`src/rtl/core_pkg.sv`:
```
// Shared MIPS core definitions: opcode/funct encodings, ALU operations and
// the control half of the ID/EX pipeline register.
package core_pkg;

    typedef enum logic [5:0] {
        OP_RTYPE = 6'h00,
        OP_BEQ   = 6'h04,
        OP_BNE   = 6'h05,
        OP_ADDI  = 6'h08,
        OP_ADDIU = 6'h09,
        OP_SLTI  = 6'h0A,
        OP_SLTIU = 6'h0B,
        OP_ANDI  = 6'h0C,
        OP_ORI   = 6'h0D,
        OP_XORI  = 6'h0E,
        OP_LUI   = 6'h0F,
        OP_LW    = 6'h23,
        OP_SW    = 6'h2B
    } opcode_e;

    typedef enum logic [5:0] {
        F_SLL  = 6'h00,
        F_SRL  = 6'h02,
        F_SRA  = 6'h03,
        F_ADD  = 6'h20,
        F_ADDU = 6'h21,
        F_SUB  = 6'h22,
        F_SUBU = 6'h23,
        F_AND  = 6'h24,
        F_OR   = 6'h25,
        F_XOR  = 6'h26,
        F_NOR  = 6'h27,
        F_SLT  = 6'h2A,
        F_SLTU = 6'h2B
    } funct_e;

    typedef enum logic [3:0] {
        ALU_ADD  = 4'd0,
        ALU_SUB  = 4'd1,
        ALU_AND  = 4'd2,
        ALU_OR   = 4'd3,
        ALU_XOR  = 4'd4,
        ALU_NOR  = 4'd5,
        ALU_SLT  = 4'd6,
        ALU_SLTU = 4'd7,
        ALU_SLL  = 4'd8,
        ALU_SRL  = 4'd9,
        ALU_SRA  = 4'd10,
        ALU_LUI  = 4'd11
    } alu_op_t;

    typedef struct packed {
        logic [4:0] shamt;
        logic [4:0] rs;
        logic [4:0] rt;
        logic [4:0] dest;
        alu_op_t    alu_op;
        logic       alu_src_imm;
        logic       regwrite;
        logic       memread;
        logic       memwrite;
        logic       beq;
        logic       bne;
        logic       illegal;
    } ctrl_t;

    // Data fields (pc/operands/imm) are XLEN-parameterised and live beside this.
    typedef struct packed {
        logic  valid;
        ctrl_t ctrl;
    } id_ex_t;

endpackage

```
`src/rtl/instr_decoder.sv`:
```
// Pure combinational decode of the supported MIPS-I integer subset.
module instr_decoder
    import core_pkg::*;
#(
    parameter int unsigned XLEN = 32
) (
    input  logic [31:0]     instr_i,
    output ctrl_t           ctrl_o,
    output logic [XLEN-1:0] imm_o,
    output logic            rs_used_o,
    output logic            rt_used_o
);

    opcode_e     opcode;
    funct_e      funct;
    logic [15:0] imm16;

    assign opcode = opcode_e'(instr_i[31:26]);
    assign funct  = funct_e'(instr_i[5:0]);
    assign imm16  = instr_i[15:0];

    // NOTE: every output gets a default first so no path can infer a latch.
    always_comb begin
        ctrl_o       = '0;
        ctrl_o.rs    = instr_i[25:21];
        ctrl_o.rt    = instr_i[20:16];
        ctrl_o.shamt = instr_i[10:6];
        imm_o        = {{(XLEN-16){imm16[15]}}, imm16};
        rs_used_o    = 1'b1;
        rt_used_o    = 1'b0;

        case (opcode)
            OP_RTYPE: begin
                ctrl_o.dest     = instr_i[15:11];
                ctrl_o.regwrite = 1'b1;
                rt_used_o       = 1'b1;
                case (funct)
                    F_ADD, F_ADDU: ctrl_o.alu_op = ALU_ADD;
                    F_SUB, F_SUBU: ctrl_o.alu_op = ALU_SUB;
                    F_AND:         ctrl_o.alu_op = ALU_AND;
                    F_OR:          ctrl_o.alu_op = ALU_OR;
                    F_XOR:         ctrl_o.alu_op = ALU_XOR;
                    F_NOR:         ctrl_o.alu_op = ALU_NOR;
                    F_SLT:         ctrl_o.alu_op = ALU_SLT;
                    F_SLTU:        ctrl_o.alu_op = ALU_SLTU;
                    F_SLL: begin ctrl_o.alu_op = ALU_SLL; rs_used_o = 1'b0; end
                    F_SRL: begin ctrl_o.alu_op = ALU_SRL; rs_used_o = 1'b0; end
                    F_SRA: begin ctrl_o.alu_op = ALU_SRA; rs_used_o = 1'b0; end
                    default:       ctrl_o.illegal = 1'b1;
                endcase
            end
            OP_ADDI, OP_ADDIU, OP_SLTI, OP_SLTIU,
            OP_ANDI, OP_ORI, OP_XORI, OP_LUI, OP_LW: begin
                ctrl_o.dest        = instr_i[20:16];
                ctrl_o.regwrite    = 1'b1;
                ctrl_o.alu_src_imm = 1'b1;
                ctrl_o.memread     = (opcode == OP_LW);
                case (opcode)
                    OP_SLTI:  ctrl_o.alu_op = ALU_SLT;
                    OP_SLTIU: ctrl_o.alu_op = ALU_SLTU;
                    OP_ANDI: begin ctrl_o.alu_op = ALU_AND; imm_o = XLEN'(imm16); end
                    OP_ORI:  begin ctrl_o.alu_op = ALU_OR;  imm_o = XLEN'(imm16); end
                    OP_XORI: begin ctrl_o.alu_op = ALU_XOR; imm_o = XLEN'(imm16); end
                    OP_LUI: begin
                        ctrl_o.alu_op = ALU_LUI;
                        imm_o         = XLEN'({imm16, 16'h0000});
                        rs_used_o     = 1'b0;
                    end
                    default:  ctrl_o.alu_op = ALU_ADD;
                endcase
            end
            OP_SW: begin
                ctrl_o.alu_src_imm = 1'b1;
                ctrl_o.memwrite    = 1'b1;
                ctrl_o.alu_op      = ALU_ADD;
                rt_used_o          = 1'b1;
            end
            OP_BEQ, OP_BNE: begin
                ctrl_o.alu_op = ALU_SUB;
                ctrl_o.beq    = (opcode == OP_BEQ);
                ctrl_o.bne    = (opcode == OP_BNE);
                rt_used_o     = 1'b1;
            end
            default: ctrl_o.illegal = 1'b1;
        endcase

        // Illegal encodings must not write, access memory or trigger hazards.
        if (ctrl_o.illegal) begin
            ctrl_o.dest     = '0;
            ctrl_o.alu_op   = ALU_ADD;
            ctrl_o.regwrite = 1'b0;
            rs_used_o       = 1'b0;
            rt_used_o       = 1'b0;
        end
        if (ctrl_o.dest == 5'd0) begin
            ctrl_o.regwrite = 1'b0;
        end
    end

endmodule

```
`src/rtl/decode_stage.sv`:
```
// MIPS ID stage: decode, writeback bypass, load-use hazard detection and
// the ID/EX pipeline register.
module decode_stage
    import core_pkg::*;
#(
    parameter int unsigned XLEN = 32
) (
    input  logic            clk,
    input  logic            rst_n,
    input  logic            id_valid,
    input  logic [XLEN-1:0] id_instr,
    input  logic [XLEN-1:0] id_pc,
    output logic [4:0]      rs_addr,
    output logic [4:0]      rt_addr,
    input  logic [XLEN-1:0] rs_data,
    input  logic [XLEN-1:0] rt_data,
    input  logic            wb_regwrite,
    input  logic [4:0]      wb_rd,
    input  logic [XLEN-1:0] wb_data,
    input  logic            ex_stall,
    input  logic            flush,
    output logic            id_stall,
    output logic            ex_valid,
    output logic [XLEN-1:0] ex_pc,
    output logic [XLEN-1:0] ex_opa,
    output logic [XLEN-1:0] ex_opb,
    output logic [XLEN-1:0] ex_imm,
    output logic [4:0]      ex_shamt,
    output logic [4:0]      ex_rs,
    output logic [4:0]      ex_rt,
    output logic [4:0]      ex_dest,
    output logic [3:0]      ex_alu_op,
    output logic            ex_alu_src_imm,
    output logic            ex_regwrite,
    output logic            ex_memread,
    output logic            ex_memwrite,
    output logic            ex_beq,
    output logic            ex_bne,
    output logic            ex_illegal
);

    ctrl_t           dec_ctrl;
    logic [XLEN-1:0] dec_imm;
    logic            rs_used;
    logic            rt_used;

    instr_decoder #(.XLEN(XLEN)) u_decoder (
        .instr_i   (id_instr[31:0]),
        .ctrl_o    (dec_ctrl),
        .imm_o     (dec_imm),
        .rs_used_o (rs_used),
        .rt_used_o (rt_used)
    );

    assign rs_addr = dec_ctrl.rs;
    assign rt_addr = dec_ctrl.rt;

    // The regfile returns the old value during a same-cycle write; bypass it.
    logic [XLEN-1:0] opa_fwd;
    logic [XLEN-1:0] opb_fwd;
    assign opa_fwd = (wb_regwrite && wb_rd != 5'd0 && wb_rd == dec_ctrl.rs) ? wb_data : rs_data;
    assign opb_fwd = (wb_regwrite && wb_rd != 5'd0 && wb_rd == dec_ctrl.rt) ? wb_data : rt_data;

    id_ex_t          ctrl_q, ctrl_d;
    logic [XLEN-1:0] pc_q, pc_d;
    logic [XLEN-1:0] opa_q, opa_d;
    logic [XLEN-1:0] opb_q, opb_d;
    logic [XLEN-1:0] imm_q, imm_d;
    logic            hazard;

    assign hazard = id_valid && ctrl_q.valid && ctrl_q.ctrl.memread && ctrl_q.ctrl.dest != 5'd0 &&
                    ((rs_used && ctrl_q.ctrl.dest == dec_ctrl.rs) ||
                     (rt_used && ctrl_q.ctrl.dest == dec_ctrl.rt));

    assign id_stall = rst_n && (ex_stall || (hazard && !flush));

    always_comb begin
        ctrl_d = ctrl_q;
        pc_d   = pc_q;
        opa_d  = opa_q;
        opb_d  = opb_q;
        imm_d  = imm_q;
        if (flush) begin
            ctrl_d = '0;
        end else if (ex_stall) begin
            ctrl_d = ctrl_q;
        end else if (hazard) begin
            ctrl_d = '0;
        end else begin
            ctrl_d.valid = id_valid;
            ctrl_d.ctrl  = id_valid ? dec_ctrl : '0;
            pc_d         = id_pc;
            opa_d        = opa_fwd;
            opb_d        = opb_fwd;
            imm_d        = dec_imm;
        end
    end

    // NOTE: state registers use non-blocking assignments so every flop samples
    // pre-edge values regardless of process ordering.
    always_ff @(posedge clk or negedge rst_n) begin
        if (!rst_n) begin
            ctrl_q <= '0;
            pc_q   <= '0;
            opa_q  <= '0;
            opb_q  <= '0;
            imm_q  <= '0;
        end else begin
            ctrl_q <= ctrl_d;
            pc_q   <= pc_d;
            opa_q  <= opa_d;
            opb_q  <= opb_d;
            imm_q  <= imm_d;
        end
    end

    assign ex_valid       = ctrl_q.valid;
    assign ex_pc          = pc_q;
    assign ex_opa         = opa_q;
    assign ex_opb         = opb_q;
    assign ex_imm         = imm_q;
    assign ex_shamt       = ctrl_q.ctrl.shamt;
    assign ex_rs          = ctrl_q.ctrl.rs;
    assign ex_rt          = ctrl_q.ctrl.rt;
    assign ex_dest        = ctrl_q.ctrl.dest;
    assign ex_alu_op      = ctrl_q.ctrl.alu_op;
    assign ex_alu_src_imm = ctrl_q.ctrl.alu_src_imm;
    assign ex_regwrite    = ctrl_q.ctrl.regwrite;
    assign ex_memread     = ctrl_q.ctrl.memread;
    assign ex_memwrite    = ctrl_q.ctrl.memwrite;
    assign ex_beq         = ctrl_q.ctrl.beq;
    assign ex_bne         = ctrl_q.ctrl.bne;
    assign ex_illegal     = ctrl_q.ctrl.illegal;

endmodule

```
`config.mk`:
```
export PLATFORM = ihp-sg13g2
export DESIGN_NAME = decode_stage
export DESIGN_NICKNAME = d
export VERILOG_FILES = /design/src/rtl/core_pkg.sv /design/src/rtl/instr_decoder.sv /design/src/rtl/decode_stage.sv
export SDC_FILE = /design/constraint.sdc
export NUM_CORES = 1
export LEC_CHECK = 0
export BUFFER_PORTS_ARGS = -buffer_cell sg13g2_buf_2
export CAP_MARGIN = 20
export CORE_MARGIN = 25
export CORE_UTILIZATION = 45
export CTS_BUF_LIST = sg13g2_buf_8 sg13g2_buf_16
export DETAILED_ROUTE_END_ITERATION = 10
export GPL_TIMING_DRIVEN = 0
export PLACE_DENSITY = 0.78
export SETUP_SLACK_MARGIN = 0.3
export SLEW_MARGIN = 25
export SYNTH_ARGS = -nofsm -noshare
export SYNTH_HDL_FRONTEND = slang
export SYNTH_SLANG_ARGS = --single-unit
```
`constraint.sdc`:
```
create_clock -name clk -period 2.55 [get_ports clk]
set_input_delay 0.1275 -clock clk [delete_from_list [all_inputs] [get_ports clk]]
set_output_delay 0.1275 -clock clk [all_outputs]
set_load 0.01 [all_outputs]
```
==> metrics.yaml, run 1 <==
run_status:
  status: "finished with violations"
  violations: "max-fanout violations"
clock_network:
  cts-root-buf: "buf_8"
  cts_setup_buffers: 0
  clock_latency_ps: 370
  cts.sinks: 160
  h-tree-depth: 5
  numCtsBuffers: 49
  clk_pin_slew_ps: 30
  cts_tree: "done"
  clk_path_buf_depth: 3
yosys:
  yosysTopAreaCellShare: 0.5341
  synth.distinct_cells: 31
  synth_top_area_cell: "dfrbpq_1"
  synthMuxAreaShare: 0.2374
  synth_compound_area_frac: 0.04919
  synth.avg_cell_area_um2: 22.51
  synth_comb_area_leader: "multiplexers"
  synth_area_leaders: "dfrbpq_1 (53%), mux2_1 (24%), buf_16 (3.4%), nand2_1 (2.7%), o21ai_1 (2.3%)"
  yosysSeqAreaShare: 0.5341
  yosys.area_share.simple: 0.08939
  synth_area_mm2: 0.01467
  syn-num-nets: 823
  netlist_instances: 652
  synth_xor_area_frac: 0.02077
  ys_seq_elements: 160
  yosysWarnings: 1
critical_path:
  r2r_end: "ex_opb[10]"
  cp-start-kind: "input pin"
  required_ps: 2800
  cp.arrival_ps: 2360
  crit_path_cell_trace: "dlygate4sd3_1 -> buf_4 -> buf_1 -> nor3_1 -> nor2b_1 -> a21o_1 -> a22oi_1 -> o21ai_1 -> buf_4 -> buf_8 -> buf_2 -> buf_8 -> buf_1 -> mux2_1"
  path_class: "input pin to flip-flop"
  worstSetupEndpointType: "flip-flop"
  max_stage_delay_ps: 360
  path_max_fanout: 8
  reg2reg_slack_ps: 490
  crit_buf_inv: 8
  cp_slowest_cell: "dlygate4sd3_1"
  cp_top_family: "buffers and inverters"
  worst_r2r_path_depth: 11
  reg2reg_from: "ex_dest[3]"
die:
  die_x_um: 230.6
  io_pins: 342
  tap_cells: 0
  initial_core_util: 0.4589
  die_area_mm2: 0.05317
  dieHeight_um: 230.6
  rows: 47
  core_mm2: 0.03198
sta:
  hold_ws_ps: 31.10
  maxSlewHeadroom: 0.8368
  worst_pin_slew_ps: 409.3
  setup_slack_ps: 439.8
  fin_crit_ps: 2110
  hold_viol: 0
  slew_viol_final: 0
  rsz0062_at_grt: "yes"
  setup_violations: 0
  fanout_violations: 1
  finClkSkew_ps: 7.489
  max_freq_mhz: 473.9
  period_share: 0.8275
power_and_ir_drop:
  combPwrFrac: 0.132
  seqPwrFrac: 0.510
  p_sw_frac: 0.1857
  p_clk_frac: 0.358
  pwr_density_cell_mw_per_mm2: 368.6
  p_leak_nw: 914.0
  vdd_ir_drop_max_v: 0.01269
  p_sw_w: 0.001406
  power.internal_w: 0.006164
place:
  gp_congestion: 0.6150
  dp_hpwl_mm: 34.23
  port_buffers: 333
  post-place-ws_ps: -99.39
  place_area_mm2: 0.01816
  dp.cells: 1049
layout:
  areaGrowthSynthToFinish_pct: 39.95
  drive_gt1_frac: 0.3704
  layout.cells.non_filler: 1150
  final_nets: 1323
  antenna_cells: 0
  post-route-cell-area_mm2: 0.02054
  layout_common_cells: "buf_2 (348), mux2_1 (192), dfrbpq_1 (160)"
  layout_commonest_cell: "buf_2"
detailed_routing:
  viasPerCell: 6.036
  via_count: 6941
  first_pass_iters: 4
  wirelength_mm: 42.70
  drt-metal2-wl_mm: 21.33
  drc: 0
  dr_wl_metal3_mm: 20.07
  wl_metal4_mm: 1.286
  drt_iter0_markers: 440
  wl_per_cell_um: 37.13
  drt.antenna.violating_nets: 0
grt:
  grt_pass1_wl_mm: 61.60
  antenna_found_initial: 0
  grt_max_degree: 17
  grt_usage: 0.1041
  grt_pass1_vias: 7436
  overflow: 0
min_path:
  hold_path.class: "input pin to flip-flop"
  worstHoldPathCells: 3
  hp-start: "id_instr[3]"
  whs_endpoint: "ex_imm[3]"
flow_run:
  maxCapViolCount: 0
==> stage by stage <==
stage	utilization	power, W	TNS, ps
floorplan	-	0.004286	0
global placement	0.5534	0.004793	0
detailed placement	0.5679	0.004823	-5305
CTS	0.6412	0.007583	0
global route	0.6422	0.007786	0
finish	0.6422	0.007570	0
==> final cells by class <==
class	instances	area, um2
timing repair buffer	449	4358
fill	1495	11440
buffer	59	992.5
multi-input combinational	429	5822
clock buffer	49	1504
sequential	160	7838
inverter	4	21.77
==> synthesized netlist by cell type <==
cell type  instances
nand2_1           55
nor4_1             5
and2_1             6
nor3_1            10
xnor2_1           11
buf_1             31
nor3_2             1
nand4_1            8
nor2b_1           20
nand2b_1          11
or4_1              1
and3_2             1
xor2_1            10
mux2_1           192
a21oi_2            1
or3_1              1
nand3_1            5
inv_1              4
nor4_2             2
buf_16            11
o21ai_1           38
nand3b_1           9
a21oi_1            4
nor2_1            10
dfrbpq_1         160
a21o_1            18
buf_8              6
a22oi_1            9
buf_2              6
nor2b_2            1
buf_4              5
==> power by group through the flow <==
| stage | registers (W) | logic, W | clock network [W] |
|---|---|---|---|
| after detailed placement | 0.00387 | 0.000948 | 0 |
| final | 0.00386 | 0.00100 | 0.00271 |
| after floorplan | 0.00392 | 0.000365 | 0 |
| after CTS | 0.00386 | 0.000998 | 0.00273 |
| after global placement | 0.00388 | 0.000911 | 0 |
| after global routing | 0.00388 | 0.00107 | 0.00284 |
==> cell families after synthesis <==
kind of cell	Yosys count
multiplexers	192
XOR/XNOR	21
AO/OA/AOI/OAI	70
buffers and inverters	63
flip-flops	160
AND/OR/NAND/NOR	146
==> worst register-to-register path, stage by stage, from the launching register on <==
cell      delay, ps
dfrbpq_1        250
xnor2_1         130
nand3_1         110
nor3_1          170
a22oi_1         150
o21ai_1         150
buf_4           150
buf_8            80
buf_2           170
buf_8           120
buf_1           230
mux2_1          230
==> what timing repair did <==
item / in CTS / in global routing
cloned: 0 / 0
hold endpoints to repair: 51 / 1
hold buffers: 51 / 1
resized for setup: 2 / 9
setup endpoints to repair: 64 / 70
==> metal layers <==
layer / up-vias / share of wire / track usage
Metal5: - / 0.00033 / 0
Metal1: 3410 / - / -
Metal2: 3343 / 0.50 / 0.2474
Metal3: 186 / 0.47 / 0.1741
Metal4: 2 / 0.030 / 0.002254
==> how the worst max path moves through the flow <==
stage	from	endpoint	slack (ps)	depth (start not counted)
after floorplan	id_instr[26]	ex_imm[0]	1130	11
after global placement	rst_n	id_stall	150	4
after detailed placement	id_instr[3]	ex_opb[3]	-100	13
after CTS	id_instr[29]	ex_opb[10]	310	14
after global routing	id_instr[29]	ex_opb[25]	290	14
final	id_instr[29]	ex_opb[10]	440	14
==> sequential cells by signal, summed over array words and instances, names as in the netlist, 4 cells and up <==
| register | cells |
|---|---|
| ex_opb | 32 |
| ex_imm | 32 |
| ex_opa | 32 |
| ex_rs | 5 |
| ex_shamt | 5 |
| ex_alu_op | 4 |
| ex_rt | 5 |
| ex_pc | 32 |
| ex_dest | 5 |
Power figures use the tool's default switching activity.
==> inputs of run 2 (changes only) <==
==> constraint.sdc (replaced) <==
create_clock -name clk -period 2.2 [get_ports clk]
set_input_delay 0.11 -clock clk [delete_from_list [all_inputs] [get_ports clk]]
set_output_delay 0.11 -clock clk [all_outputs]
set_load 0.01 [all_outputs]
==> metrics.yaml, run 2 (synthesis results as in run 1) <==
run_status:
  status: "finished with violations"
  violations: "max-fanout violations"
sta:
  period_share: 0.8224
  fin_crit_ps: 1809
  setup_violations: 0
  rsz0062_at_grt: "yes"
  worst_pin_slew_ps: 397.5
  max_freq_mhz: 552.7
  hold_ws_ps: 17.19
  tns_ps: 0
  maxSlewHeadroom: 0.8415
  hold_viol: 0
  slew_viol_final: 0
  fanout_violations: 1
  finClkSkew_ps: 9.665
grt:
  antenna_found_initial: 0
  grt_pass1_wl_mm: 62.48
  grt_pass1_vias: 7494
  overflow: 0
  grt_usage: 0.1057
  grt_max_degree: 17
layout:
  layout.cells.non_filler: 1163
  areaGrowthSynthToFinish_pct: 42.12
  drive_gt1_frac: 0.3749
  post-route-cell-area_mm2: 0.02086
  antenna_cells: 0
  layout_commonest_cell: "buf_2"
  layout_common_cells: "buf_2 (340), mux2_1 (192), dfrbpq_1 (155)"
  final_nets: 1336
die:
  rows: 47
  io_pins: 342
  tap_cells: 0
  die_area_mm2: 0.05317
  dieHeight_um: 230.6
  initial_core_util: 0.4589
  die_x_um: 230.6
  core_mm2: 0.03198
detailed_routing:
  wirelength_mm: 43.63
  drt-metal2-wl_mm: 22.12
  via_count: 6997
  first_pass_iters: 4
  drt_iter0_markers: 503
  dr_wl_metal3_mm: 20.12
  wl_metal4_mm: 1.364
  viasPerCell: 6.016
  drt.antenna.violating_nets: 0
  drc: 0
  wl_per_cell_um: 37.51
power_and_ir_drop:
  finalPower_w: 0.008817
  combPwrFrac: 0.135
  seqPwrFrac: 0.507
  pwr_density_cell_mw_per_mm2: 422.7
  p_sw_frac: 0.1873
  p_clk_frac: 0.358
  p_sw_w: 0.001652
  vdd_ir_drop_max_v: 0.005820
  power.internal_w: 0.007164
  p_leak_nw: 906.0
place:
  gp_congestion: 0.6150
  dp.cells: 1049
  port_buffers: 333
  dp_hpwl_mm: 34.23
  place_area_mm2: 0.01816
clock_network:
  cts_setup_buffers: 0
  cts.sinks: 160
  clk_path_buf_depth: 3
  cts-root-buf: "buf_8"
  numCtsBuffers: 49
  cts_tree: "done"
  clk_pin_slew_ps: 30
  clock_latency_ps: 380
  h-tree-depth: 5
critical_path:
  crit_path_cell_trace: "dlygate4sd3_1 -> buf_8 -> nor2b_2 -> and3_2 -> buf_8 -> nor3_2 -> or4_1 -> o21ai_1 -> buf_4 -> buf_16 -> buf_8 -> buf_16 -> buf_4 -> mux2_1"
  r2r_end: "ex_pc[28]"
  reg2reg_from: "ex_dest[1]"
  worst_r2r_path_depth: 11
  path_max_fanout: 8
  cp_slowest_cell: "dlygate4sd3_1"
  required_ps: 2450
  worstSetupEndpointType: "flip-flop"
  cp.arrival_ps: 2060
  cp-start-kind: "input pin"
  path_class: "input pin to flip-flop"
  worst_path_most_repeated_cell: "buf_8"
  reg2reg_slack_ps: 430
  max_stage_delay_ps: 380
min_path:
  worstHoldPathCells: 3
  hold_path.class: "input pin to flip-flop"
  hp-start: "rt_data[29]"
  whs_endpoint: "ex_opb[29]"
flow_run:
  maxCapViolCount: 0
[run 2: worst max-delay path, delay by kind of cell]
| family | cells | cell delay (ps) |
|---|---|---|
| and+or+nand+nor | 4 | 510 |
| buffers and inverters | 8 | 1120 |
| muxes | 1 | 180 |
| AOI/OAI and AO/OA | 1 | 130 |
[run 2: worst max-delay path by stage]
stage	start	endpoint	slack, ps
3_3_place_gp	rst_n	ex_opa[24]	-160
4_1_cts	ex_dest[1]	ex_opb[25]	310
5_1_grt	ex_dest[4]	ex_imm[21]	280
2_1_floorplan	id_instr[26]	ex_imm[0]	800
6_report	id_instr[26]	ex_pc[28]	390
3_5_place_dp	id_instr[3]	ex_opb[3]	-430
[run 2: power by group through the flow]
stage                     Clock (W)  Combinational [W]  Sequential, W
final                       0.00315            0.00119        0.00447
after CTS                   0.00316            0.00117        0.00447
after global placement            0            0.00106        0.00450
after detailed placement          0            0.00110        0.00449
after global routing        0.00330            0.00127        0.00450
after floorplan                   0           0.000423        0.00455
[run 2: stage by stage]
| step | utilization | worst slack [ps] |
|---|---|---|
| 3_5_place_dp | 0.5679 | -431.9 |
| 2_1_floorplan | - | 799.7 |
| 4_1_cts | 0.6468 | 305.8 |
| 3_3_place_gp | 0.5534 | -163.8 |
| 5_1_grt | 0.6522 | 279.6 |
| 6_report | 0.6522 | 390.8 |
[run 2: layout make-up]
type	instances	area, um2
Multi-Input combinational cell	429	5837
Sequential cell	160	7847
Inverter	4	21.77
Buffer	59	992.5
Timing Repair Buffer	462	4654
Clock buffer	49	1504
Fill cell	1450	11120
[run 2: layer usage]
| metal | share of wire | GRT usage |
|---|---|---|
| Metal2 | 0.51 | 0.2534 |
| Metal3 | 0.46 | 0.1752 |
| Metal4 | 0.031 | 0.002254 |
| Metal5 | 0.00071 | 0 |
[run 2: timing repair]
action / 4_1_cts / 5_1_grt
resized for setup: 18 / 16
hold buffers: 59 / 6
hold endpoints to repair: 59 / 6
endpoints found under the setup margin: 97 / 96
pin swaps: 1 / 2
==> inputs of run 3 (changes only) <==
--- a/config.mk
+++ b/config.mk
@@ -12,7 +12,7 @@
 export CTS_BUF_LIST = sg13g2_buf_8 sg13g2_buf_16
 export DETAILED_ROUTE_END_ITERATION = 10
 export GPL_TIMING_DRIVEN = 0
-export PLACE_DENSITY = 0.78
+export PLACE_DENSITY = 0.81
 export SETUP_SLACK_MARGIN = 0.3
 export SLEW_MARGIN = 25
 export SYNTH_ARGS = -nofsm -noshare
==> constraint.sdc (replaced) <==
create_clock -name clk -period 1.6 [get_ports clk]
set_input_delay 0.08 -clock clk [delete_from_list [all_inputs] [get_ports clk]]
set_output_delay 0.08 -clock clk [all_outputs]
set_load 0.01 [all_outputs]
==> metrics.yaml, run 3 (synthesis results as in run 1) <==
grt:
  grt_usage: 0.1154
  antenna_found_initial: 0
  grt_pass1_vias: 7972
  grt_pass1_wl_mm: 68.21
  overflow: 0
  grt_max_degree: 17
detailed_routing:
  drt_iter0_markers: 509
  first_pass_iters: 5
  via_count: 7822
  wl_per_cell_um: 39.72
  viasPerCell: 6.149
  wirelength_mm: 50.52
  drt.antenna.violating_nets: 0
  drc: 0
clock_network:
  clk_pin_slew_ps: 30
  h-tree-depth: 5
  cts.sinks: 160
  clock_latency_ps: 380
  cts_tree: "done"
  numCtsBuffers: 49
  clk_path_buf_depth: 3
  cts-root-buf: "buf_8"
place:
  gp_congestion: 0.6188
  dp_hpwl_mm: 34.23
  port_buffers: 333
  place_area_mm2: 0.01821
layout:
  fin_util: 0.7182
  layout_commonest_cell: "buf_2"
  antenna_cells: 0
  final_nets: 1442
  areaGrowthSynthToFinish_pct: 56.50
  post-route-cell-area_mm2: 0.02297
  drive_gt1_frac: 0.3608
  layout_common_cells: "buf_2 (344), mux2_1 (192), dfrbpq_1 (155)"
die:
  initial_core_util: 0.4589
  tap_cells: 0
  core_mm2: 0.03198
  rows: 47
  die_x_um: 230.6
  io_pins: 342
  dieHeight_um: 230.6
  die_area_mm2: 0.05317
critical_path:
  worstSetupEndpointType: "flip-flop"
  max_stage_delay_ps: 210
  cp-start-kind: "flip-flop"
  worst_path_most_repeated_cell: "buf_1"
  path_class: "flip-flop to flip-flop"
  cp.arrival_ps: 2020
  path_max_fanout: 6
  cp_top_family: "buffers and inverters"
  crit_path_cell_trace: "nor4_2 -> nand2b_1 -> nand4_1 -> buf_1 -> buf_2 -> buf_2 -> buf_2 -> buf_2 -> buf_1 -> buf_1 -> buf_1 -> buf_1 -> buf_1 -> buf_1 -> buf_1 -> buf_2 -> nor2_2 -> buf_1 -> o21ai_1"
  crit_buf_inv: 14
  required_ps: 1840
  cp_slowest_cell: "dfrbpq_2"
power_and_ir_drop:
  pwr_density_cell_mw_per_mm2: 540.9
  p_leak_nw: 839.8
  finalPower_w: 0.01242
  vdd_ir_drop_max_v: 0.01604
sta:
  tns_ps: -6118
  period_share: 1.108
  rsz0062_at_grt: "yes"
  worst_pin_slew_ps: 379.8
  hold_ws_ps: 22.25
  setup_slack_ps: -173.3
  fanout_violations: 1
  finClkSkew_ps: 13.22
  setup_violations: 113
  max_freq_mhz: 563.9
  fin_crit_ps: 1773
  slew_viol_final: 0
  hold_viol: 0
  maxSlewHeadroom: 0.8485
run_status:
  violations: "max-fanout violations, negative setup slack"
  status: "finished with violations"
flow_run:
  maxCapViolCount: 0
min_path:
  hold_path.class: "input pin to flip-flop"
## run 3: changes by cell type in the layout (fill, tap and decap cells not counted), moves of 2 or more
cell           change
buf_1             +16
buf_4             -10
buf_16            +14
inv_1              +3
nor4_1             -2
nor4_2             +2
buf_8             +11
buf_2              +4
dlygate4sd3_1     +71
## run 3: layer usage
metal / vias up / wire [um] / share of wire / track usage
Metal5: - / 10 / 0.00020 / 0
Metal3: 298 / 22300 / 0.44 / 0.1871
Metal4: 2 / 2388 / 0.047 / 0.004507
Metal2: 3874 / 25820 / 0.51 / 0.2796
Metal1: 3648 / - / - / -
## run 3: final cells by class
type                    instances  area [um2]
flip-flops and latches        160        7847
multi-input cells             429        5870
repair buffers                568        6664
inverters                       4       21.77
clock buffers                  49        1504
clock inverters                 3       16.33
fillers                      1223        9012
plain buffers                  59        1043
## run 3: tightest hold or removal path, cell delays in order
cell and delay [ps]:
buf_2 90, nor2b_1 80, mux2_1 100
## run 3: power breakdown
| group | switching (W) | total [W] | internal, W |
|---|---|---|---|
| sequential | 0.000196 | 0.00617 | 0.00597 |
| combinational | 0.000798 | 0.00188 | 0.00108 |
| clock | 0.00141 | 0.00438 | 0.00297 |
## run 3: worst paths after layout
check / start / end / slack (ps) / depth (start not counted)
min in group asynchronous: rst_n / ex_opa[23] / 80 / 2
max in group asynchronous: rst_n / ex_imm[3] / 480 / 6
setup reg to reg: ex_dest[4] / ex_dest[3] / -170 / 19
hold / removal: id_instr[11] / ex_imm[11] / 20 / 3
hold reg to reg: ex_rs[3] / ex_rs[3] / 280 / 2
setup / recovery: ex_dest[4] / ex_dest[3] / -170 / 19
## run 3: what timing repair did
action / CTS / global route
hold buffers: 118 / 18
endpoints found under the hold margin: 102 / 17
setup endpoints to repair: 145 / 160
resized for setup: 71 / 14
setup buffers: 31 / 5
pin swaps: 14 / 4
## run 3: stage by stage
stage,std cells,setup WS [ps]
finish,1272,-173.3
global route,1272,-260.9
CTS,1249,-6.223
detailed placement,1048,-986.1
global placement,985,-795.7
floorplan,652,278.3
